**src/rtl/pipe_stage_reg_if.sv**
```systemverilog
// Handshake/payload bundle for pipe_stage_reg: upstream entry in, held entry out.
interface pipe_stage_reg_if #(
  parameter int unsigned DATA_W = 128,
  parameter int unsigned CTRL_W = 6
);
  logic              valid_i;
  logic              ready_o;
  logic [CTRL_W-1:0] ctrl_i;
  logic [DATA_W-1:0] data_i;
  logic              out_valid_o;
  logic              out_ready_i;
  logic [CTRL_W-1:0] ctrl_o;
  logic [DATA_W-1:0] data_o;

  modport slave (
    input  valid_i, ctrl_i, data_i, out_ready_i,
    output ready_o, out_valid_o, ctrl_o, data_o
  );

  modport master (
    output valid_i, ctrl_i, data_i, out_ready_i,
    input  ready_o, out_valid_o, ctrl_o, data_o
  );
endinterface

```
**src/rtl/pipe_stage_reg.sv**
```systemverilog
// Two-entry skid pipeline register with stall, flush and bubble-zeroed control bits.
module pipe_stage_reg #(
  parameter int unsigned DATA_W = 128,
  parameter int unsigned CTRL_W = 6
) (
  input  logic              clk_i,
  input  logic              rst_n_i,
  input  logic              stall_i,
  input  logic              flush_i,
  pipe_stage_reg_if.slave   bus
);

  typedef enum logic [1:0] {EMPTY, ONE, FULL} state_e;

  state_e            state_q, state_d;
  logic [CTRL_W-1:0] main_ctrl_q, main_ctrl_d, skid_ctrl_q, skid_ctrl_d;
  logic [DATA_W-1:0] main_data_q, main_data_d, skid_data_q, skid_data_d;
  logic              ready, out_valid, accept, rel;

  assign ready     = (state_q != FULL);
  assign out_valid = (state_q != EMPTY);
  assign accept    = bus.valid_i & ready & ~stall_i & ~flush_i;
  assign rel       = out_valid & bus.out_ready_i & ~stall_i & ~flush_i;

  assign bus.ready_o     = ready;
  assign bus.out_valid_o = out_valid;
  assign bus.ctrl_o      = main_ctrl_q;
  assign bus.data_o      = main_data_q;

  // Control fields are zeroed whenever their entry becomes invalid so ctrl_o
  // is already a bubble straight from the register.
  always_comb begin
    state_d     = state_q;
    main_ctrl_d = main_ctrl_q;
    main_data_d = main_data_q;
    skid_ctrl_d = skid_ctrl_q;
    skid_data_d = skid_data_q;
    if (flush_i) begin
      state_d     = EMPTY;
      main_ctrl_d = '0;
      skid_ctrl_d = '0;
    end else begin
      unique case (state_q)
        EMPTY: begin
          if (accept) begin
            state_d     = ONE;
            main_ctrl_d = bus.ctrl_i;
            main_data_d = bus.data_i;
          end
        end
        ONE: begin
          if (accept && rel) begin
            main_ctrl_d = bus.ctrl_i;
            main_data_d = bus.data_i;
          end else if (accept) begin
            state_d     = FULL;
            skid_ctrl_d = bus.ctrl_i;
            skid_data_d = bus.data_i;
          end else if (rel) begin
            state_d     = EMPTY;
            main_ctrl_d = '0;
          end
        end
        FULL: begin
          if (rel) begin
            state_d     = ONE;
            main_ctrl_d = skid_ctrl_q;
            main_data_d = skid_data_q;
            skid_ctrl_d = '0;
          end
        end
        default: state_d = EMPTY;
      endcase
    end
  end

  always_ff @(posedge clk_i or negedge rst_n_i) begin
    if (!rst_n_i) begin
      state_q     <= EMPTY;
      main_ctrl_q <= '0;
      main_data_q <= '0;
      skid_ctrl_q <= '0;
      skid_data_q <= '0;
    end else begin
      state_q     <= state_d;
      main_ctrl_q <= main_ctrl_d;
      main_data_q <= main_data_d;
      skid_ctrl_q <= skid_ctrl_d;
      skid_data_q <= skid_data_d;
    end
  end

endmodule

```
**src/flat_wrapper.sv**
```systemverilog
// flat-port wrapper written by rule: the top's interface ports become plain ports
module pipe_stage_reg_flat 
#(
  parameter int unsigned DATA_W = 128,
  parameter int unsigned CTRL_W = 6
)
  (clk_i, rst_n_i, stall_i, flush_i, bus_valid_i, bus_ctrl_i, bus_data_i, bus_out_ready_i, bus_ready_o, bus_out_valid_o, bus_ctrl_o, bus_data_o);
  pipe_stage_reg_if #(.DATA_W(DATA_W), .CTRL_W(CTRL_W)) bus_i ();
  input  logic clk_i;
  input  logic rst_n_i;
  input  logic stall_i;
  input  logic flush_i;
  input wire logic [$bits(bus_i.valid_i)-1:0] bus_valid_i;
  input wire logic [$bits(bus_i.ctrl_i)-1:0] bus_ctrl_i;
  input wire logic [$bits(bus_i.data_i)-1:0] bus_data_i;
  input wire logic [$bits(bus_i.out_ready_i)-1:0] bus_out_ready_i;
  output wire logic [$bits(bus_i.ready_o)-1:0] bus_ready_o;
  output wire logic [$bits(bus_i.out_valid_o)-1:0] bus_out_valid_o;
  output wire logic [$bits(bus_i.ctrl_o)-1:0] bus_ctrl_o;
  output wire logic [$bits(bus_i.data_o)-1:0] bus_data_o;
  assign bus_i.valid_i = bus_valid_i;
  assign bus_i.ctrl_i = bus_ctrl_i;
  assign bus_i.data_i = bus_data_i;
  assign bus_i.out_ready_i = bus_out_ready_i;
  assign bus_ready_o = bus_i.ready_o;
  assign bus_out_valid_o = bus_i.out_valid_o;
  assign bus_ctrl_o = bus_i.ctrl_o;
  assign bus_data_o = bus_i.data_o;
  pipe_stage_reg #(.DATA_W(DATA_W), .CTRL_W(CTRL_W)) u_core (.clk_i(clk_i), .rst_n_i(rst_n_i), .stall_i(stall_i), .flush_i(flush_i), .bus(bus_i));
endmodule
```
**config.mk**
```make
export PLATFORM = asap7
export DESIGN_NAME = pipe_stage_reg_flat
export DESIGN_NICKNAME = d
export VERILOG_FILES = /design/src/rtl/pipe_stage_reg_if.sv /design/src/rtl/pipe_stage_reg.sv /design/src/flat_wrapper.sv
export SDC_FILE = /design/constraint.sdc
export NUM_CORES = 1
export LEC_CHECK = 0
export CAP_MARGIN = 10
export CORE_MARGIN = 0.75
export CORE_UTILIZATION = 40
export CORNER = BC
export CTS_CLUSTER_DIAMETER = 5
export DETAILED_ROUTE_END_ITERATION = 6
export DONT_BUFFER_PORTS = 1
export GPL_TIMING_DRIVEN = 0
export RECOVER_POWER = 25
export SLEW_MARGIN = 20
export SYNTH_ARGS = -nofsm -noshare
export SYNTH_HDL_FRONTEND = slang
export SYNTH_SLANG_ARGS = --single-unit
```
**constraint.sdc**
```tcl
# times in ps, capacitances in fF
create_clock -name clk_i -period 256 [get_ports clk_i]
set_input_delay 51.2 -clock clk_i [delete_from_list [all_inputs] [get_ports clk_i]]
set_output_delay 51.2 -clock clk_i [all_outputs]
set_load 1 [all_outputs]
```
==> metrics, run 1 <==
Die Y about 24 um; Hold Path Class input pin to async pin; FF-to-FF End u_core.skid_ctrl_q[3]$_DFFE_PN0P_; global-route wire length before repair 7130 um; # setup viols final 0; std cell rows just over 80; ys async rst share 1.00; Final min period around 240 ps; CTS buffer count 49; PortBufs 0; failing checks capacitance limit, slew limit; post-CTS sizing 0; clock-pin slew on the worst setup and hold paths roughly 7.8 ps; Critical Path AT around 190 ps; Leakage approximately 140 nW; detailed placement HPWL roughly 3000 um; CP Depth 3; Worst-Margin Slew around 400 ps; Synth warnings 1; setup TNS 0 ps; gr usage total 0.0989; status complete, but fails checks; worst reg2reg path startpoint u_core.state_q[1]$_DFFE_PN0P_; area of the die 562 um^2; Primary FF master, synth DFFASRHQNx1; Seq/Total Area, Yosys 0.519; Antenna Nets Post-Route 0; Worst path most repeated cell INVx2; drt initial violations 279; # diodes 0; H-Tree Depth 2; CP endpoint bus_ready_o; DR DRC count 0; Root Buffer BUFx8; CP max FO 8; R2R setup slack approximately 31 ps; fillers around 2600; slowest stage cell, crit path DFFASRHQNx1; largest net degree at the start of global routing roughly 270; Post CTS Setup Buffer Count 0; fin crit share 0.930; utilization after layout 0.520; GPL Wtd Cong roughly 0.54; CP cell instances INVx2, AND2x2, INVx2; biggest cell delay along the critical path approximately 59 ps; max-slew violations about 210; Clock Latency Late Sink ~74 ps; Post-Syn Instances 1340; post-synth top area cell DFFASRHQNx1; skew final about 7 ps; VDD IR-drop max approximately 8.9 mV; initial core utilization 0.402; CTS Sinks 270; Fmax around 4200 MHz; TritonRoute pass-1 iters 4; largest cells by area after synthesis DFFASRHQNx1, OA21x2, NAND2x1; worst setup path startpoint u_core.state_q[1]$_DFFE_PN0P_; Routed Wire Length ~4600 um; power per cell area ~25000 nW/um^2; final hold vios 0; Max clock buf depth 3; required time of the worst setup path ~200 ps; Max-Slew Margin vs Limit -0.218; Setup crit start kind register; MaxCap Viol Count 2; nets 2087; core area slightly below 500 um^2; DR vias/cell ~6.5; GR Overflow Total 0; Synth top area share 0.519; share of cells above drive strength 1 0.427; RSZ-0062 raised after global routing false; Setup CP Type register to output pin; R2R depth 7; Via Count 14005; Area Growth Syn to Fin 29.5%; Mean Syn Cell Area 0.147 um^2; Worst Path Buf+Inv 2; post-synth cell types 26; crit end category output pin; Wirelength per Cell about 2.1 um; chip width 23.7 um; CTS tree done; Top delay family on crit path flip-flops; io pins ~280; vias in the first global route ~13000; flops & latches, synth 270; Mapped Area between 150 and 200 um^2
routing by layer:
layer,wire (um),GRT usage,share of wire,vias up
M6,0,0,0,0
M4,439,0.0366,0.095,234
M2,1750,0.224,0.38,7763
M3,2200,0.198,0.48,798
M5,218,0.0287,0.047,0
M7,0,0,0,-
M1,-,-,-,5210
per-stage QoR:
step | setup slack, ps | area [um^2] | std cells | total power, mW | hold WS, ps
2_1_floorplan | 64.8 | 209 | 1609 | 3.11 | 34.3
3_3_place_gp | 39.2 | 214 | 1773 | 3.21 | 37.2
3_5_place_dp | 40.5 | 214 | 1773 | 3.22 | 38.0
4_1_cts | 16.3 | 255 | 2145 | 6.50 | -37.2
5_1_grt | 9.19 | 256 | 2149 | 6.71 | 0.498
6_report | 17.8 | 256 | 2149 | 6.51 | 3.40
cells in the mapped netlist, types with 3 or more instances:
cell	number
AND2x2	5
AO21x1	31
AO21x2	100
BUFx12f	11
BUFx2	43
BUFx3	33
BUFx6f	4
DFFASRHQNx1	270
INVx1	144
INVx2	3
NAND2x1	258
NOR2x1	140
OA211x2	9
OA21x2	258
OAI21x1	8
OR3x1	7
OR5x1	6
what timing repair did:
item | in CTS | in global routing
setup endpoints to repair | 0 | 0
hold buffers | 283 | 2
hold endpoints to repair | 539 | 117
power breakdown:
group | switching [mW] | internal [mW]
Clock | 0.928 | 2.07
Combinational | 0.500 | 0.765
Sequential | 0.290 | 1.96
Total | 1.72 | 4.80
layout make-up:
| cell class | instances | area (um^2) | share of cell area |
|---|---|---|---|
| clock buffer | 69 | 18.5 | 0.0724 |
| sequential | 270 | 102 | 0.400 |
| timing repair buffer | 287 | 20.9 | 0.0819 |
| tap | 164 | 4.78 | 0.0187 |
| buffer | 92 | 9.61 | 0.0376 |
| multi-input combinational | 830 | 78.9 | 0.309 |
| tie | 270 | 11.8 | 0.0462 |
| clock inverter | 20 | 2.26 | 0.00884 |
| inverter | 147 | 6.47 | 0.0253 |
worst reg2reg max path: stages (launching register included):
cell and delay (ps):
DFFASRHQNx1 59, INVx2 14, AND2x2 23, BUFx3 24, BUFx2 32, OR5x1 36
BUFx2 16, OAI21x1 5
state kept, by name (all words and copies together), names as in the netlist:
register,flops
u_core.bus.data_o,128
u_core.skid_data_q,128
u_core.bus.ctrl_o,6
u_core.skid_ctrl_q,6
u_core.state_q,2
layout by cell type, fill, tap and decap left out, drive strengths merged:
master     count
AND5           1
OA211          9
OR4            1
NAND2        258
OR5            6
XNOR2          1
AND2           5
BUF          448
AO221          1
AO21         131
CKINVDC        2
TIEHI        270
NOR2         141
OR3            7
OAI21          8
INV          165
OR2            1
DFFASRHQN    270
AND3           2
OA21         258
cell families (layout without fill, tap and decap cells):
family          count (synthesis)  in the layout  share of synthesized area
buf+inv                       239            615                     0.0815
flops                         270            270                      0.519
simple gates                  422            422                      0.189
other cells                     1            270                   0.000222
compound gates                407            407                      0.210
xor+xnor                        1              1                   0.000813
worst min-delay path by stage:
stage	endpoint	cells after the start	startpoint	slack (ps)
2_1_floorplan	u_core.bus.ctrl_o[0]$_DFFE_PN0P_	0	rst_n_i	34
3_3_place_gp	u_core.skid_ctrl_q[1]$_DFFE_PN0P_	1	u_core.skid_ctrl_q[1]$_DFFE_PN0P_	37
3_5_place_dp	u_core.skid_ctrl_q[1]$_DFFE_PN0P_	1	u_core.skid_ctrl_q[1]$_DFFE_PN0P_	38
4_1_cts	u_core.bus.data_o[89]$_DFFE_PN0P_	0	rst_n_i	-37
5_1_grt	u_core.skid_data_q[31]$_DFFE_PN0P_	3	bus_data_i[31]	0.5
6_report	u_core.bus.data_o[86]$_DFFE_PN0P_	2	rst_n_i	3
Note: power is estimated with default switching activity, not from simulation.
==> run 2, diff against run 1 <==
==> constraint.sdc (replaced) <==
# times in ps, capacitances in fF
create_clock -name clk_i -period 256 [get_ports clk_i]
set_input_delay 76.8 -clock clk_i [delete_from_list [all_inputs] [get_ports clk_i]]
set_output_delay 76.8 -clock clk_i [all_outputs]
set_load 1 [all_outputs]
==> run 2 against run 1 <==
Against the previous run:
- the run still ends with capacitance limit, slew limit unresolved
- power fell by 4.4%
- via count down 8.9%
- clock-buffer cell count unchanged
- critical path depth is the same
- worst hold slack improved by 1.7 ps
- largest cell class unchanged
==> metrics, run 2 (synthesis gave the netlist of run 1 again) <==
Fmax 4050 MHz; Setup crit start kind register; detailed placement HPWL 3010 um; commonest cells after routing, fill and taps aside DFFASRHQNx1, TIEHIx1, NAND2x1, OA21x2, INVx1; overall power 6.23 mW; final hold vios 0; Max-Slew Margin vs Limit -0.214; skew final between 6 and 7 ps; fin crit share 0.964; VDD IR-drop max between 8 and 9 mV; DR DRC count 0; post-CTS sizing 0; GR Util M4 0.0508; most used routing layer M2; crit end category output pin; Routed Wire Length about 4500 um; drt initial violations ~300; clock-pin slew on the worst setup and hold paths around 8.4 ps; DR vias/cell a little under 7; CTS tree done; Die Y 23.7 um; Wirelength per Cell roughly 2.4 um; gr usage total 0.0960; GPL Wtd Cong roughly 0.54; setup TNS 0 ps; Area Growth Syn to Fin 19.6%; nets 1814; placed cell area 214 um^2; CTS Sinks 270; Final min period roughly 250 ps; GR M3 Demand/Resource 0.179; GR Overflow Total 0; largest net degree at the start of global routing roughly 220; Setup CP Type register to output pin; std cell rows 82; required time of the worst setup path 179 ps; power per cell area between 20000 and 30000 nW/um^2; Root Buffer BUFx8; M2 Track Usage GR 0.210; Via Count ~13000; Clock Latency Late Sink between 70 and 80 ps; share of cells above drive strength 1 0.335; chip width about 24 um; Leakage 127 nW; io pins ~280; Antenna Nets Post-Route 0; CTS buffer count between 40 and 50; failing checks capacitance limit, slew limit; Max clock buf depth 3; PortBufs 0; Hold Path Class input pin to register; Critical Path AT about 170 ps; CP max FO 8; # setup viols final 0; area of the die between 500 and 600 um^2; TritonRoute pass-1 iters 4; MaxCap Viol Count 1; status complete, but fails checks; vias in the first global route around 12000; fillers roughly 2500; # diodes 0; RSZ-0062 raised after global routing false; Worst-Margin Slew between 300 and 400 ps; initial core utilization 0.402; core area roughly 490 um^2; final instance area 236 um^2; H-Tree Depth 2; global-route wire length before repair just under 7000 um; max-slew violations between 100 and 150
## run 2: cell count changes in the layout (fill, tap and decap cells not counted)
cell     change
BUFx16f      +1
BUFx2      -274
## run 2: worst paths after layout
check                                                       start                            endpoint  slack (ps)  cells past startpoint
worst max-delay path                u_core.state_q[1]$_DFFE_PN0P_                         bus_ready_o           9                      3
worst max register to register      u_core.state_q[1]$_DFFE_PN0P_  u_core.bus.data_o[113]$_DFFE_PN0P_          36                      8
worst min register to register  u_core.skid_ctrl_q[0]$_DFFE_PN0P_   u_core.skid_ctrl_q[0]$_DFFE_PN0P_          38                      1
min in group asynchronous                                 rst_n_i  u_core.skid_data_q[95]$_DFFE_PN0P_           6                      1
worst min-delay path                               bus_data_i[37]  u_core.skid_data_q[37]$_DFFE_PN0P_           5                      1
max in group asynchronous                                 rst_n_i  u_core.skid_data_q[57]$_DFFE_PN0P_          27                      2
## run 2: stage by stage
step	util	std cells	setup WS, ps	hold WS [ps]
CTS	0.479	1873	8.03	0.435
global placement	0.435	1773	20.5	37.2
global route	0.480	1876	0.550	0.338
finish	0.480	1876	9.17	5.08
detailed placement	0.435	1773	21.0	38.0
floorplan	-	1609	41.4	36.2
## run 2: per-layer routing
layer  part of all wire  up-vias  wire (um)
M1                    -     4664          -
M7                    0        -          0
M4                 0.12      233        547
M3                 0.45      757       2000
M6                    0        0          0
M2                 0.36     7099       1640
M5                0.067        0        299
## run 2: worst max-delay path: stages, from the launching register on
cell and delay, ps:
DFFASRHQNx1 47, INVx2 12, AND2x2 21, INVx2 15
## run 2: report_power, final
part / internal (mW) / leakage [nW] / switching (mW) / total, mW
sequential: 1.96 / 33.3 / 0.288 / 2.25
combinational: 0.567 / 73.8 / 0.420 / 0.987
clock: 2.07 / 19.7 / 0.922 / 2.99
## run 2: what timing repair did
action | in CTS | in global routing
hold endpoints to repair | 45 | 11
setup buffers | 1 | 0
endpoints found under the setup margin | 1 | 0
hold buffers | 10 | 1
## run 2: area by class of cell
type | instances | area, um^2 | area share
multi-input combinational | 830 | 78.9 | 0.334
buffer | 92 | 9.61 | 0.0407
inverter | 147 | 6.47 | 0.0274
timing repair buffer | 14 | 1.28 | 0.00544
clock buffer | 69 | 18.5 | 0.0785
clock inverter | 20 | 2.26 | 0.00958
tie | 270 | 11.8 | 0.0500
sequential | 270 | 102 | 0.434
tap | 164 | 4.78 | 0.0203
